--- src/rtl/fib_seq_monitor.sv ---
// Fibonacci stream monitor: locks onto the sequence start, checks each term against
// the running sum, and queues {term, index, wrap-carry} toward a valid/ready sink.
module fib_seq_monitor #(
  parameter int DATA_W = 32,
  parameter int DEPTH  = 8,
  parameter int IDX_W  = 16,
  parameter int DROP_W = 16
) (
  input  logic              clk,
  input  logic              reset,
  input  logic [DATA_W-1:0] seq_i,
  input  logic              seq_vld_i,
  output logic              out_valid_o,
  input  logic              out_ready_i,
  output logic [DATA_W-1:0] out_data_o,
  output logic [IDX_W-1:0]  out_idx_o,
  output logic              out_carry_o,
  output logic              err_o,
  output logic [IDX_W-1:0]  err_idx_o,
  output logic [DROP_W-1:0] dropped_o
);

  localparam int AW = $clog2(DEPTH);
  localparam logic [AW:0]       DEPTH_P = (AW+1)'(DEPTH);
  localparam logic [DATA_W-1:0] ONE     = DATA_W'(1);

  typedef struct packed {
    logic [DATA_W-1:0] data;
    logic [IDX_W-1:0]  idx;
    logic              carry;
  } entry_t;

  typedef enum logic [1:0] {SEEK, CHECK, ERR} state_t;

  state_t            state_q, state_d;
  logic [DATA_W-1:0] prev1_q, prev1_d, prev2_q, prev2_d;
  logic [IDX_W-1:0]  idx_q, idx_d;
  logic              err_q, err_d;
  logic [IDX_W-1:0]  err_idx_q, err_idx_d;
  logic [DATA_W:0]   exp_sum;
  logic              push;
  entry_t            push_ent;

  assign exp_sum = {1'b0, prev1_q} + {1'b0, prev2_q};

  always_ff @(posedge clk) begin
    if (reset) begin
      state_q   <= SEEK;
      prev1_q   <= '0;
      prev2_q   <= '0;
      idx_q     <= '0;
      err_q     <= 1'b0;
      err_idx_q <= '0;
    end else begin
      state_q   <= state_d;
      prev1_q   <= prev1_d;
      prev2_q   <= prev2_d;
      idx_q     <= idx_d;
      err_q     <= err_d;
      err_idx_q <= err_idx_d;
    end
  end

  // Tracking follows the input stream; a term dropped at the FIFO still advances it.
  always_comb begin
    state_d   = state_q;
    prev1_d   = prev1_q;
    prev2_d   = prev2_q;
    idx_d     = idx_q;
    err_d     = err_q;
    err_idx_d = err_idx_q;
    push      = 1'b0;
    push_ent  = '0;
    case (state_q)
      SEEK: begin
        if (seq_vld_i && seq_i == ONE) begin
          prev1_d        = ONE;
          prev2_d        = '0;
          idx_d          = IDX_W'(1);
          push           = 1'b1;
          push_ent.data  = ONE;
          push_ent.idx   = IDX_W'(1);
          push_ent.carry = 1'b0;
          state_d        = CHECK;
        end
      end
      CHECK: begin
        if (seq_vld_i) begin
          if (seq_i == exp_sum[DATA_W-1:0]) begin
            push           = 1'b1;
            push_ent.data  = seq_i;
            push_ent.idx   = idx_q + IDX_W'(1);
            push_ent.carry = exp_sum[DATA_W];
            prev2_d        = prev1_q;
            prev1_d        = seq_i;
            idx_d          = idx_q + IDX_W'(1);
          end else begin
            err_d     = 1'b1;
            err_idx_d = idx_q + IDX_W'(1);
            state_d   = ERR;
          end
        end
      end
      default: state_d = ERR;
    endcase
  end

  // FIFO: extra pointer bit distinguishes full from empty.
  entry_t            mem_q [DEPTH];
  logic [AW:0]       wr_q, rd_q;
  logic [DROP_W-1:0] drop_q;
  logic              full, pop, wr_en, drop;
  entry_t            head;

  assign full  = (wr_q - rd_q) == DEPTH_P;
  assign pop   = out_valid_o & out_ready_i;
  assign wr_en = push & (~full | pop);
  assign drop  = push & full & ~pop;

  always_ff @(posedge clk) begin
    if (reset) begin
      wr_q   <= '0;
      rd_q   <= '0;
      drop_q <= '0;
      for (int i = 0; i < DEPTH; i++) mem_q[i] <= '0;
    end else begin
      if (wr_en) begin
        mem_q[wr_q[AW-1:0]] <= push_ent;
        wr_q                <= wr_q + 1'b1;
      end
      if (pop) rd_q <= rd_q + 1'b1;
      if (drop && drop_q != '1) drop_q <= drop_q + 1'b1;
    end
  end

  assign head        = mem_q[rd_q[AW-1:0]];
  assign out_valid_o = (wr_q != rd_q);
  assign out_data_o  = head.data;
  assign out_idx_o   = head.idx;
  assign out_carry_o = head.carry;
  assign err_o       = err_q;
  assign err_idx_o   = err_idx_q;
  assign dropped_o   = drop_q;

endmodule

--- config.mk ---
export PLATFORM = asap7
export DESIGN_NAME = fib_seq_monitor
export DESIGN_NICKNAME = d
export VERILOG_FILES = /design/src/rtl/fib_seq_monitor.sv
export SDC_FILE = /design/constraint.sdc
export NUM_CORES = 1
export LEC_CHECK = 0
export BUFFER_PORTS_ARGS = -buffer_cell BUFx4_ASAP7_75t_R
export CELL_PAD_IN_SITES_DETAIL_PLACEMENT = 2
export CELL_PAD_IN_SITES_GLOBAL_PLACEMENT = 2
export CORE_ASPECT_RATIO = 1.75
export CORE_MARGIN = 1.2
export CORE_UTILIZATION = 35
export CORNER = BC
export CTS_CLUSTER_SIZE = 28
export DETAILED_ROUTE_END_ITERATION = 10
export MAX_ROUTING_LAYER = M5
export PLACE_DENSITY_LB_ADDON = 0.1
export SYNTH_ARGS = -nofsm -noshare
export SYNTH_HDL_FRONTEND = slang
export SYNTH_SLANG_ARGS = --single-unit
--- constraint.sdc ---
# times in ps, capacitances in fF
create_clock -name clk -period 1070 [get_ports clk]
set_input_delay 53.5 -clock clk [delete_from_list [all_inputs] [get_ports clk]]
set_output_delay 53.5 -clock clk [all_outputs]
set_load 10 [all_outputs]
* Word level (Yosys, flattened, before mapping)
Memories as Yosys holds them, arrays and structs flattened. A register that Yosys moved wholly into a read port is not among the register bits.
Cells that the tools add are included.
** Storage, ports and cells
- Memory bits (read-only) :: 0
- RAM bits :: 392
- Bits of input ports :: 36
- Latch bits :: 0
- Register bits :: 123
- Memories :: 1
** Memories
- mem_q :: depth 8, width 49, read ports 1, clocked after Yosys merged registers in 1, write ports 8, RTL line 109 : entry_t mem_q [DEPTH];
** Operators by class
- Shift operators :: 0
- Add/sub/neg operators :: 6
- Order comparisons :: 0
- Equal/unequal tests :: 10
- Bitwise logic cells :: 8
- Muxes and demuxes :: 34
- Reduce and logical (&&, ||, !) cells :: 8
- $mul :: 0
- Divide/modulo/power cells :: 0
** Operators by type and width (number)
- 2-to-1 mux 32 bit :: 6
- 2-to-1 mux 49 bit :: 3
- one-hot mux 32 bit (2 select lines) :: 2
- one-hot mux 49 bit (2 select lines) :: 1
- OR reduction 49 bit :: 1
- 2-to-1 mux 16 bit :: 3
- adder 32 x 32 -> 33 bit :: 1
- adder 16 x 1 -> 16 bit, second input constant :: 2
- == test 32 x 1 -> 1 bit, second input constant :: 1
- == test 32 bit :: 1
- one-hot mux 16 bit (2 select lines) :: 1
- 2-to-1 mux 18 bit :: 1
- != test 16 bit, second input constant :: 1
- 2-to-1 mux 1 bit :: 9
- 2-to-1 mux 3 bit :: 3
- adder 4 x 1 -> 4 bit, second input constant :: 2
- != test 2 bit, second input constant :: 4
- 2-to-1 mux 2 bit :: 3
- AND reduction 3 bit :: 2
- AND 1 bit :: 4
- == test 4 bit, second input constant :: 1
- != test 4 bit :: 1
- one-hot mux 2 bit (2 select lines) :: 1
- AND reduction 4 bit :: 1
- 8 further kinds :: 11

* Logic depth before layout (Yosys ltp)
Gate-level depths: netlist of run 1.
- Depth after elaboration :: 11
- Mapped depth :: 18
- Mapped depth without buffers :: 14

* Worst setup path after synthesis of run 1
Ideal clock, no wire load.
- Kind :: register -> register
- From :: register prev1_q[0]
- To :: register drop_q[7] (netlist: dropped_o[7])
- Data arrival time :: 425.6 ps
- Stages on the path, launching flop included :: 18
- Setup time :: 15.0 ps
- Clock period less this slack :: 440.6 ps
- Slack :: 629.4 ps
- Required time :: 1055.0 ps
- Cells stage by stage :: DFFHQNx1 -> NOR2x1 -> FAx1 -> MAJx2 -> MAJx2 -> OAI21x1 -> AO221x1 -> BUFx3 -> XNOR2x2 -> OR5x1 -> OR5x1 -> OR5x1 -> OAI21x1 -> BUFx6f -> BUFx4f -> AND4x1 -> XNOR2x2 -> AND2x2
** Between the ends
- Longest elaborated chain between the ends :: 8
** Ends and longest elaborated chain
- start: declaration :: RTL line 36 : logic [DATA_W-1:0] prev1_q, prev1_d, prev2_q, prev2_d;
- start signal: assignment :: RTL line 56 : prev1_q <= prev1_d;
- adder 32 x 32 -> 33 bit :: RTL line 44 : assign exp_sum = {1'b0, prev1_q} + {1'b0, prev2_q};
- == test 32 bit :: RTL line 89 : if (seq_i == exp_sum[DATA_W-1:0]) begin
- 2-to-1 mux 1 bit :: RTL line 89
- 2-to-1 mux 1 bit :: RTL line 88 : if (seq_vld_i) begin
- one-hot mux 1 bit (2 select lines) :: RTL line 74 : case (state_q)
- AND 1 bit (2 in a row) :: RTL line 118 : assign drop = push & full & ~pop;
- logical AND 1 bit :: RTL line 132 : if (drop && drop_q != '1) drop_q <= drop_q + 1'b1;
- end signal: assignment :: RTL line 132
- end: declaration :: RTL line 111 : logic [DROP_W-1:0] drop_q;
Every way passes these cells.
A chain may end at the register's enable or synchronous reset.

==> qor.yml, run 1 <==
max_slew_margin_pct: 21.21
p_int_mw: 1.152
min_period_over_period_pct: 60.98
fin_skew_ps: 10.78
p_clk_share_pct: 47.3
drtPass1Iterations: 4
slowest_stage: "AND2x4"
grtUsageTotal_pct: 13.33
r2r_end: "mem_q[7][39]"
hold_path_end: "prev1_q[21]"
synth_area_sq_um: 410.9
power_switching_mw: 0.3040
mostFrequentLayoutCells: "DFFHQNx1 (516), OR3x1 (451), OAI21x1 (417), INVx1 (225), NAND2x1 (215)"
rsz0062_at_grt: "false"
fillCellCount: 6649
p_per_area_mw_per_mm2: 3376
gp_congestion: 0.6467
hold_path_class: "input port to flop"
drive_gt1_share_pct: 28.08
fin_tns_setup_ps: 0
drtIter0Drc: 546
htreeDepth: 1
cts_buffers: 27
report.final.hold_viol_count: 0
slowest_delay_ps: 60
start_util_pct: 35.30
crit_required_ps: 1121
startpoint_type: "flop"
max_freq_ghz: 1.533
rows: 167
multi_input_area_sq_um: 227.4
synth-warning-count: 1
diodes: 0
cts_setup_buffers: 0
yosysSeqAreaShare_pct: 36.76
tritoncts: "built"
ir_drop_mv: 2.321
reg2reg_from: "prev1_q[0]"
leakage_nw: 291.7
grt_pass1_wl_microns: 17170
cp_max_fo: 104
fin_crit_ps: 652.5
maxCapViolations: 0
detail_route.wl_per_cell_microns: 3.386
tightest_slew_ps: 252.1
slew_viol_final: 0
seq_area_sq_um: 151.1
switching_share_pct: 20.88
dp_hpwl_microns: 7627
area_growth_pct: 5.007
final_common_cell: "DFFHQNx1"
holdCritStartpoint: "seq_i[21]"
layout.cells.non_filler: 3488
status: "finished clean"
crit_type: "flop to flop"
seq_power_share_pct: 50.0
io_buffers: 118
io_pins: 119
synthCells: 3146
cp-end-kind: "flop"
setup_violations: 0
route.detailed.drc: 0
cts_hold_buf: 0
dieHeight_microns: 47.72
via_count: 28600
yosysUniqueCellTypes: 43
r2r_setup_slack_ps: 417
ant_nets: 0
path_clk_slew_ps: 17
whs_path_depth: 3
crit_chain: "NOR2x1 > FAx1 > MAJx2 > MAJx2 > OAI21x1 > AO221x1 > XNOR2x2 > OR5x1 > OR5x1 > OR5x1 > OAI21x1 > BUFx6f > AND2x4 > NAND2x2 > OAI22x1"
wl_microns: 11810
root_buffer: "BUFx16f"
reg2reg_depth: 15
viasPerCell: 8.201
syn_avg_cell_area_sq_um: 0.1306
critPathMostFrequentCell: "OR5x1"
comb_power_share_pct: 2.7
syn-num-nets: 3183
die_x_microns: 28.30
cts_buffer_depth: 3
fin_nets: 3086
total_power_mw: 1.456
dp.cells: 3437
critPathArrivalTime_ps: 704
ys_seq_elements: 518
clk_latency_ps: 72
cts_resized: 0
grt_overflow: 0
core-area_sq_mm: 0.001164
dieArea_sq_mm: 0.001351
grt_pass1_vias: 27890
grt_start_max_net_pins: 118
clkSinkCount: 518
flip-flops by register name, indices dropped and copies added (netlist names), named ones only:
name / count
dropped_o: 16
err_idx_o: 16
err_o: 1
idx_q: 16
mem_q: 392
prev1_q: 32
prev2_q: 32
rd_q: 4
state_q: 2
wr_q: 4
synthesized netlist by cell type (all sizes together):
| cell type | instances | share of area, % |
|---|---|---|
| AND4 | 16 | 0.40 |
| AO22 | 4 | 0.13 |
| AO31 | 1 | 0.057 |
| OA31 | 1 | 0.053 |
| NOR3 | 12 | 0.47 |
| NOR2 | 76 | 1.6 |
| XNOR2 | 85 | 3.3 |
| OR5 | 11 | 0.31 |
| AO211 | 6 | 0.34 |
| NAND2 | 249 | 5.8 |
| AOI21 | 26 | 0.74 |
| OA22 | 4 | 0.14 |
| AND2 | 53 | 1.2 |
| AO21 | 74 | 1.6 |
| AND3 | 56 | 1.2 |
| OR3 | 453 | 9.6 |
| AOI211 | 8 | 0.34 |
| OR4 | 19 | 0.47 |
| OA21 | 140 | 3.5 |
| DFFHQN | 518 | 37 |
| AO32 | 7 | 0.20 |
| OR2 | 90 | 1.9 |
| AO221 | 8 | 0.28 |
| AOI22 | 2 | 0.071 |
| BUF | 276 | 5.5 |
| AOI221 | 2 | 0.099 |
| OA211 | 176 | 5.0 |
| MAJ | 19 | 0.61 |
| INV | 227 | 2.4 |
| OA222 | 2 | 0.085 |
| OAI22 | 52 | 1.8 |
| FA | 1 | 0.050 |
| NAND3 | 6 | 0.23 |
| OAI21 | 417 | 12 |
| XOR2 | 42 | 1.6 |
| AND5 | 7 | 0.20 |
worst max-delay path: cells and delay by family, from the launching register on:
kind	cells	cell delay, ps
flip-flops	1	49
XOR/XNOR	1	33
AO/OA/AOI/OAI	4	92
buffers and inverters	1	38
AND/OR/NAND/NOR	6	222
adder cells (fa/ha/maj)	3	71
cell families after synthesis:
family	after synthesis	synth area share, %
compound gates	930	26.27
xor+xnor	127	4.957
fa+ha+maj	20	0.6565
buf+inv	503	7.899
flops	518	36.76
simple gates	1048	23.45
final cells by class:
cell class | count | share of cell area [%]
clock inverter | 9 | 0.2163
multi-input combinational | 2125 | 52.71
sequential | 518 | 35.02
timing repair buffer | 150 | 3.565
clock buffer | 41 | 3.352
inverter | 227 | 2.308
tap | 418 | 2.825
worst max-delay path by stage:
stage               start           end  slack, ps
4_1_cts        prev1_q[0]   mem_q[7][8]        435
2_1_floorplan  prev1_q[0]  dropped_o[7]        629
3_3_place_gp   prev1_q[0]  mem_q[7][15]        440
3_5_place_dp   prev1_q[0]  mem_q[7][17]        435
6_report       prev1_q[0]  mem_q[7][39]        417
5_1_grt        prev2_q[1]  mem_q[2][39]        406
per-layer routing:
layer  track usage, %  wire [microns]  share of wire [%]  up-vias
M7                  -               0                  0        -
M6                  -               0                  0        0
M5              1.168             160                1.4        0
M4              1.123             472                4.0      110
M3              24.71            6657                 56      867
M2              21.76            4521                 38    16980
M1                  -               -                  -    10650
stage by stage:
step	hold slack, ps	cell area (sq um)	setup slack (ps)	utilization [%]
after floorplan	34.57	410.9	629.4	-
after global placement	35.29	415.7	440.5	35.72
after detailed placement	35.62	415.7	434.9	35.72
after CTS	7.628	431.1	434.7	37.04
after global routing	11.95	431.4	406.1	37.07
final	16.78	431.4	417.5	37.07
power groups by stage:
stage / Sequential [mW] / Combinational [mW] / Clock (mW)
2_1_floorplan: 0.754 / 0.0288 / 0
6_report: 0.728 / 0.0394 / 0.689
4_1_cts: 0.729 / 0.0398 / 0.700
3_3_place_gp: 0.754 / 0.0395 / 0
3_5_place_dp: 0.754 / 0.0397 / 0
5_1_grt: 0.727 / 0.0410 / 0.719
Power figures use the tool's default switching activity.
==> inputs of run 2 (changes only) <==
==> constraint.sdc (replaced) <==
# times in ps, capacitances in fF
create_clock -name clk -period 570 [get_ports clk]
set_input_delay 28.5 -clock clk [delete_from_list [all_inputs] [get_ports clk]]
set_output_delay 28.5 -clock clk [all_outputs]
set_load 10 [all_outputs]
==> qor.yml, run 2 (synthesis gave the netlist of run 1 again) <==
grt_overflow: 0  # unchanged
wl_microns: 11900  # +0.76%
cp_max_fo: 44  # -58%
area_growth_pct: 6.806
r2r_end: "mem_q[7][2]"
core-area_sq_mm: 0.001164  # unchanged
slowest_stage: "DFFHQNx1"
grt_start_max_net_pins: 120  # +1.7%
grt_pass1_wl_microns: 17310  # +0.79%
whs_path_depth: 3  # unchanged
crit_chain: "NOR2x1 > FAx1 > MAJx2 > MAJx2 > OAI21x1 > AO221x1 > XNOR2x2 > OR5x1 > OR5x1 > OR5x1 > OAI21x1 > BUFx6f > NAND3x1 > OAI22x1"
detail_route.wl_per_cell_microns: 3.352  # -1.0%
status: "finished clean"
gp_congestion: 0.6607  # +2.2%
dp_hpwl_microns: 7939  # +4.1%
grt_pass1_vias: 28120  # +0.82%
dpl_cell_area_sq_um: 419.9  # +1.0%
fin_crit_ps: 519.6  # -132.9 ps
tightest_slew_ps: 283.0  # +30.88 ps
fin_tns_setup_ps: 0  # unchanged
clkSinkCount: 518  # unchanged
cts_setup_buffers: 0  # unchanged
dieArea_sq_mm: 0.001351  # unchanged
start_util_pct: 35.30  # unchanged
io_pins: 119  # unchanged
reg2reg_from: "prev1_q[0]"
reg2reg_depth: 14  # -1
diodes: 0  # unchanged
grtUsageTotal_pct: 13.42  # +0.090 points
regMostFlops: "mem_q"
seq_area_sq_um: 151.1  # unchanged
p_per_area_mw_per_mm2: 6405  # +90%
crit_type: "flop to flop"
drtIter0Drc: 490  # -10%
setup_violations: 0  # unchanged
largest_register_ffs: 392  # unchanged
holdCritStartpoint: "reset"
die_x_microns: 28.30  # unchanged
hold_path_end: "mem_q[1][21]"
multi_input_area_sq_um: 227.4  # unchanged
hold_path_class: "input port to flop"
cp-end-kind: "flop"
io_buffers: 118  # unchanged
viasPerCell: 8.124  # -0.93%
rsz0062_at_grt: "false"
leakage_nw: 300.9  # +3.2%
path_clk_slew_ps: 17  # about the same
critPathMostFrequentCell: "OR5x1"
total_power_mw: 2.811  # +93%
clk_latency_ps: 72  # about the same
rows: 167  # unchanged
fin_nets: 3149  # +2.0%
dieHeight_microns: 47.72  # unchanged
ant_nets: 0  # unchanged
cts_buffers: 26  # -3.7%
drive_gt1_share_pct: 29.50  # +1.4 points
root_buffer: "BUFx16f"
final_common_cell: "DFFHQNx1"
max_freq_ghz: 1.924  # +26%
fin_area_sq_um: 438.8  # +1.7%
critPathArrivalTime_ps: 571  # -133 ps
startpoint_type: "flop"
slowest_delay_ps: 50  # -9 ps
fillCellCount: 6687  # +0.57%
report.final.hold_viol_count: 0  # unchanged
min_period_over_period_pct: 91.16  # +30 points
max_slew_margin_pct: 11.56  # -9.7 points
maxCapViolations: 0  # unchanged
cp-startpoint: "prev1_q[0]"
via_count: 28840  # +0.83%
fin_skew_ps: 11.28  # +0.5066 ps
cts_buffer_depth: 3  # unchanged
postLayoutCoreUtil_pct: 37.70  # +0.64 points
slew_viol_final: 0  # unchanged
tritoncts: "built"
crit_required_ps: 621  # -500 ps
cts_resized: 0  # unchanged
htreeDepth: 1  # unchanged
reg.largest.list: "mem_q (392), prev1_q (32), prev2_q (32)"
mostFrequentLayoutCells: "DFFHQNx1 (516), OR3x1 (451), OAI21x1 (417), INVx1 (225), NAND2x1 (215)"
drtPass1Iterations: 4  # unchanged
r2r_setup_slack_ps: 50  # -367 ps
holdWs_ps: 5.469  # -11.31 ps
ir_drop_mv: 3.629  # +56%
route.detailed.drc: 0  # unchanged
run 2: changes by cell type in the layout (fill, tap and decap cells not counted), sizes merged:
| cell | delta |
|---|---|
| BUF | +64 |
| CKINVDC | +1 |
| INV | -3 |
run 2: area by class of cell:
class / count / area share, %
Multi-Input combinational cell: 2125 / 51.82
Sequential cell: 518 / 34.43
Timing Repair Buffer: 214 / 4.904
Clock buffer: 41 / 3.592
Tap cell: 418 / 2.778
Inverter: 227 / 2.269
Clock inverter: 7 / 0.2027
run 2: per-layer routing:
metal / vias to the layer above / routed length (microns) / track usage, %
M4: 118 / 411 / 0.9523
M5: 0 / 177 / 1.229
M2: 17090 / 4554 / 21.70
M1: 10780 / - / -
M6: 0 / 0 / -
M7: - / 0 / -
M3: 852 / 6758 / 25.14
run 2: worst max-delay path by stage:
stage                   endpoint  slack [ps]  cells past startpoint
floorplan           dropped_o[7]         129                     17
detailed placement  mem_q[7][31]          67                     15
finish               mem_q[7][2]          50                     14
global placement    mem_q[7][31]          74                     15
global route         mem_q[2][1]          33                     15
CTS                 mem_q[7][27]          56                     15
run 2: critical path, delay by kind of cell, from the launching register on:
kind            cells  cell delay (ps)
compound gates      4              119
xor+xnor            1               32
fa+ha+maj           3               69
buf+inv             1               30
flops               1               50
simple gates        5              159
run 2: per-stage QoR:
| step | cells | setup WS [ps] |
|---|---|---|
| finish | 3550 | 50.37 |
| global route | 3550 | 32.63 |
| CTS | 3550 | 55.80 |
| detailed placement | 3471 | 67.24 |
| global placement | 3471 | 73.59 |
| floorplan | 3146 | 129.4 |
run 2: what timing repair did:
item,4_1_cts,5_1_grt
endpoints found under the hold margin,176,0
hold buffers,31,0
endpoints found under the setup margin,0,0
run 2: report_power, final:
group          internal, mW  switching [mW]
registers              1.37        0.000132
clock network         0.840           0.525
logic                0.0301          0.0492
total                  2.24           0.574
==> inputs of run 3 (changes only) <==
--- a/config.mk
+++ b/config.mk
@@ -12,6 +12,7 @@
 export CORE_MARGIN = 1.2
 export CORE_UTILIZATION = 35
 export CORNER = BC
+export CTS_BUF_LIST = BUFx2_ASAP7_75t_R BUFx4_ASAP7_75t_R BUFx8_ASAP7_75t_R
 export CTS_CLUSTER_SIZE = 28
 export DETAILED_ROUTE_END_ITERATION = 10
 export MAX_ROUTING_LAYER = M5
==> qor.yml, run 3 (synthesis gave the netlist of run 1 again) <==
status: "finished clean"
largest_register_ffs: 392  # unchanged
io_pins: 119  # unchanged
cp_num_buf_inv: 1  # unchanged
tightest_slew_ps: 291.0  # +7.957 ps
max_slew_margin_pct: 9.074  # -2.5 points
fin_skew_ps: 6.106  # -5.179 ps
cp_max_fo: 44  # unchanged
regMostFlops: "mem_q"
leakage_nw: 297.2  # -1.2%
cts_buffers: 58  # +120%
p_clk_share_pct: 44.7  # -3.9 points
max_freq_ghz: 1.942  # +0.90%
detail_route.wl_per_cell_microns: 3.325  # -0.82%
slowest_stage: "DFFHQNx1"
crit_type: "flop to flop"
grt_start_max_net_pins: 120  # unchanged
dp_hpwl_microns: 7939  # unchanged
drtIter0Drc: 502  # +2.4%
mostFrequentLayoutCells: "DFFHQNx1 (516), OR3x1 (451), OAI21x1 (417), INVx1 (225), NAND2x1 (215)"
wl_microns: 12010  # +0.92%
min_period_over_period_pct: 90.35  # -0.82 points
power_switching_mw: 0.5704  # -0.71%
maxCapViolations: 0  # unchanged
crit_required_ps: 626  # +5 ps
tritoncts: "built"
cp-end-kind: "flop"
fin_crit_ps: 515.0  # -4.659 ps
slew_viol_final: 0  # unchanged
slowest_delay_ps: 49  # about the same
ir_drop_mv: 1.776  # -51%
via_count: 29070  # +0.78%
grt_pass1_vias: 28510  # +1.4%
diodes: 0  # unchanged
start_util_pct: 35.30  # unchanged
fin_tns_setup_ps: 0  # unchanged
drive_gt1_share_pct: 30.87  # +1.4 points
grt_pass1_wl_microns: 17460  # +0.86%
holdWs_ps: 2.819  # -2.651 ps
hold_path_class: "input port to flop"
clkSinkCount: 518  # unchanged
rsz0062_at_grt: "false"
fillCellCount: 6757  # +1.0%
io_buffers: 118  # unchanged
grtUsageTotal_pct: 13.59  # +0.17 points
die_x_microns: 28.30  # unchanged
htreeDepth: 2  # +1
critPathArrivalTime_ps: 571  # about the same
startpoint_type: "flop"
root_buffer: "BUFx8"
core-area_sq_mm: 0.001164  # unchanged
seq_power_share_pct: 52.2  # +3.6 points
comb_power_share_pct: 3.0  # +0.2 points
path_clk_slew_ps: 12  # -5 ps
critPathMostFrequentCell: "OR5x1"
dieHeight_microns: 47.72  # unchanged
fin_nets: 3184  # +1.1%
report.final.hold_viol_count: 0  # unchanged
viasPerCell: 8.047  # -0.95%
ant_nets: 0  # unchanged
reg.largest.list: "mem_q (392), prev1_q (32), prev2_q (32)"
gp_congestion: 0.6607  # unchanged
switching_share_pct: 21.72  # +1.3 points
drtPass1Iterations: 4  # unchanged
dieArea_sq_mm: 0.001351  # unchanged
rows: 167  # unchanged
grt_overflow: 0  # unchanged
crit_chain: "NOR2x1 > FAx1 > MAJx2 > MAJx2 > OAI21x1 > AO221x1 > XNOR2x2 > OR5x1 > OR5x1 > OR5x1 > OAI21x1 > BUFx6f > NAND3x1 > OAI22x1"
route.detailed.drc: 0  # unchanged
setup_violations: 0  # unchanged
clk_latency_ps: 72  # about the same
path_delay_family: "simple AND/OR/NAND/NOR gates"
cts_buffer_depth: 3  # unchanged
final_common_cell: "DFFHQNx1"
area_growth_pct: 6.600
p_per_area_mw_per_mm2: 5996  # -6.4%
p_int_mw: 2.055  # -8.1%
## run 3: cell count changes in the layout (fill, tap and decap cells not counted), sizes merged
cell	previous run	this run
BUF	255	314
CKINVDC	1	0
INV	233	237
## run 3: worst paths after layout
kind	startpoint	endpoint	slack [ps]	cells past startpoint
worst max register to register	prev1_q[0]	mem_q[7][2]	55	14
worst min-delay path	reset	mem_q[1][21]	3	3
worst min register to register	mem_q[7][21]	mem_q[7][21]	36	1
worst max-delay path	prev1_q[0]	mem_q[7][2]	55	14
## run 3: routing by layer
layer	part of all wire, %	up-vias	global-route usage, %	wire [microns]
M6	0	0	-	0
M2	38	17170	21.59	4544
M3	56	831	25.24	6775
M7	0	-	-	0
M5	2.1	0	1.695	256
M1	-	10870	-	-
M4	3.6	186	1.234	434
## run 3: final cells by class
| type | count | area, sq um | share of cell area, % |
|---|---|---|---|
| Sequential cell | 518 | 151.1 | 34.50 |
| Clock buffer | 97 | 14.83 | 3.385 |
| Tap cell | 418 | 12.19 | 2.783 |
| Multi-Input combinational cell | 2125 | 227.4 | 51.92 |
| Timing Repair Buffer | 217 | 21.74 | 4.963 |
| Clock inverter | 10 | 0.7582 | 0.1731 |
| Inverter | 227 | 9.958 | 2.274 |
## run 3: power groups by stage
stage / sequential, mW / clock [mW] / combinational, mW
after floorplan: 1.42 / 0 / 0.0539
after global placement: 1.42 / 0 / 0.0750
after detailed placement: 1.42 / 0 / 0.0754
after CTS: 1.37 / 1.19 / 0.0806
after global routing: 1.37 / 1.24 / 0.0831
final: 1.37 / 1.17 / 0.0800
## run 3: worst register-to-register path: stages (launching register included)
cell      delay, ps
DFFHQNx1         49
NOR2x1           16
FAx1             21
MAJx2            25
MAJx2            22
OAI21x1          16
AO221x1          38
XNOR2x2          33
OR5x1            28
OR5x1            33
OR5x1            37
OAI21x1          37
BUFx6f           33
NAND3x1          65
OAI22x1          46
## run 3: through the flow
step                power [mW]  cells  utilization (%)  cell area [sq um]  setup WS (ps)
global route             2.692   3612            37.63              438.0          38.16
finish                   2.626   3612            37.63              438.0          55.03
floorplan                1.469   3146                -              410.9          129.4
CTS                      2.647   3612            37.63              438.0          59.27
global placement         1.490   3471            36.08              419.9          73.59
detailed placement       1.491   3471            36.08              419.9          67.24
## run 3: repair_timing
item	in CTS	in global routing
resized for setup	0	0
hold buffers	34	0
setup buffers	0	0
endpoints found under the hold margin	187	0
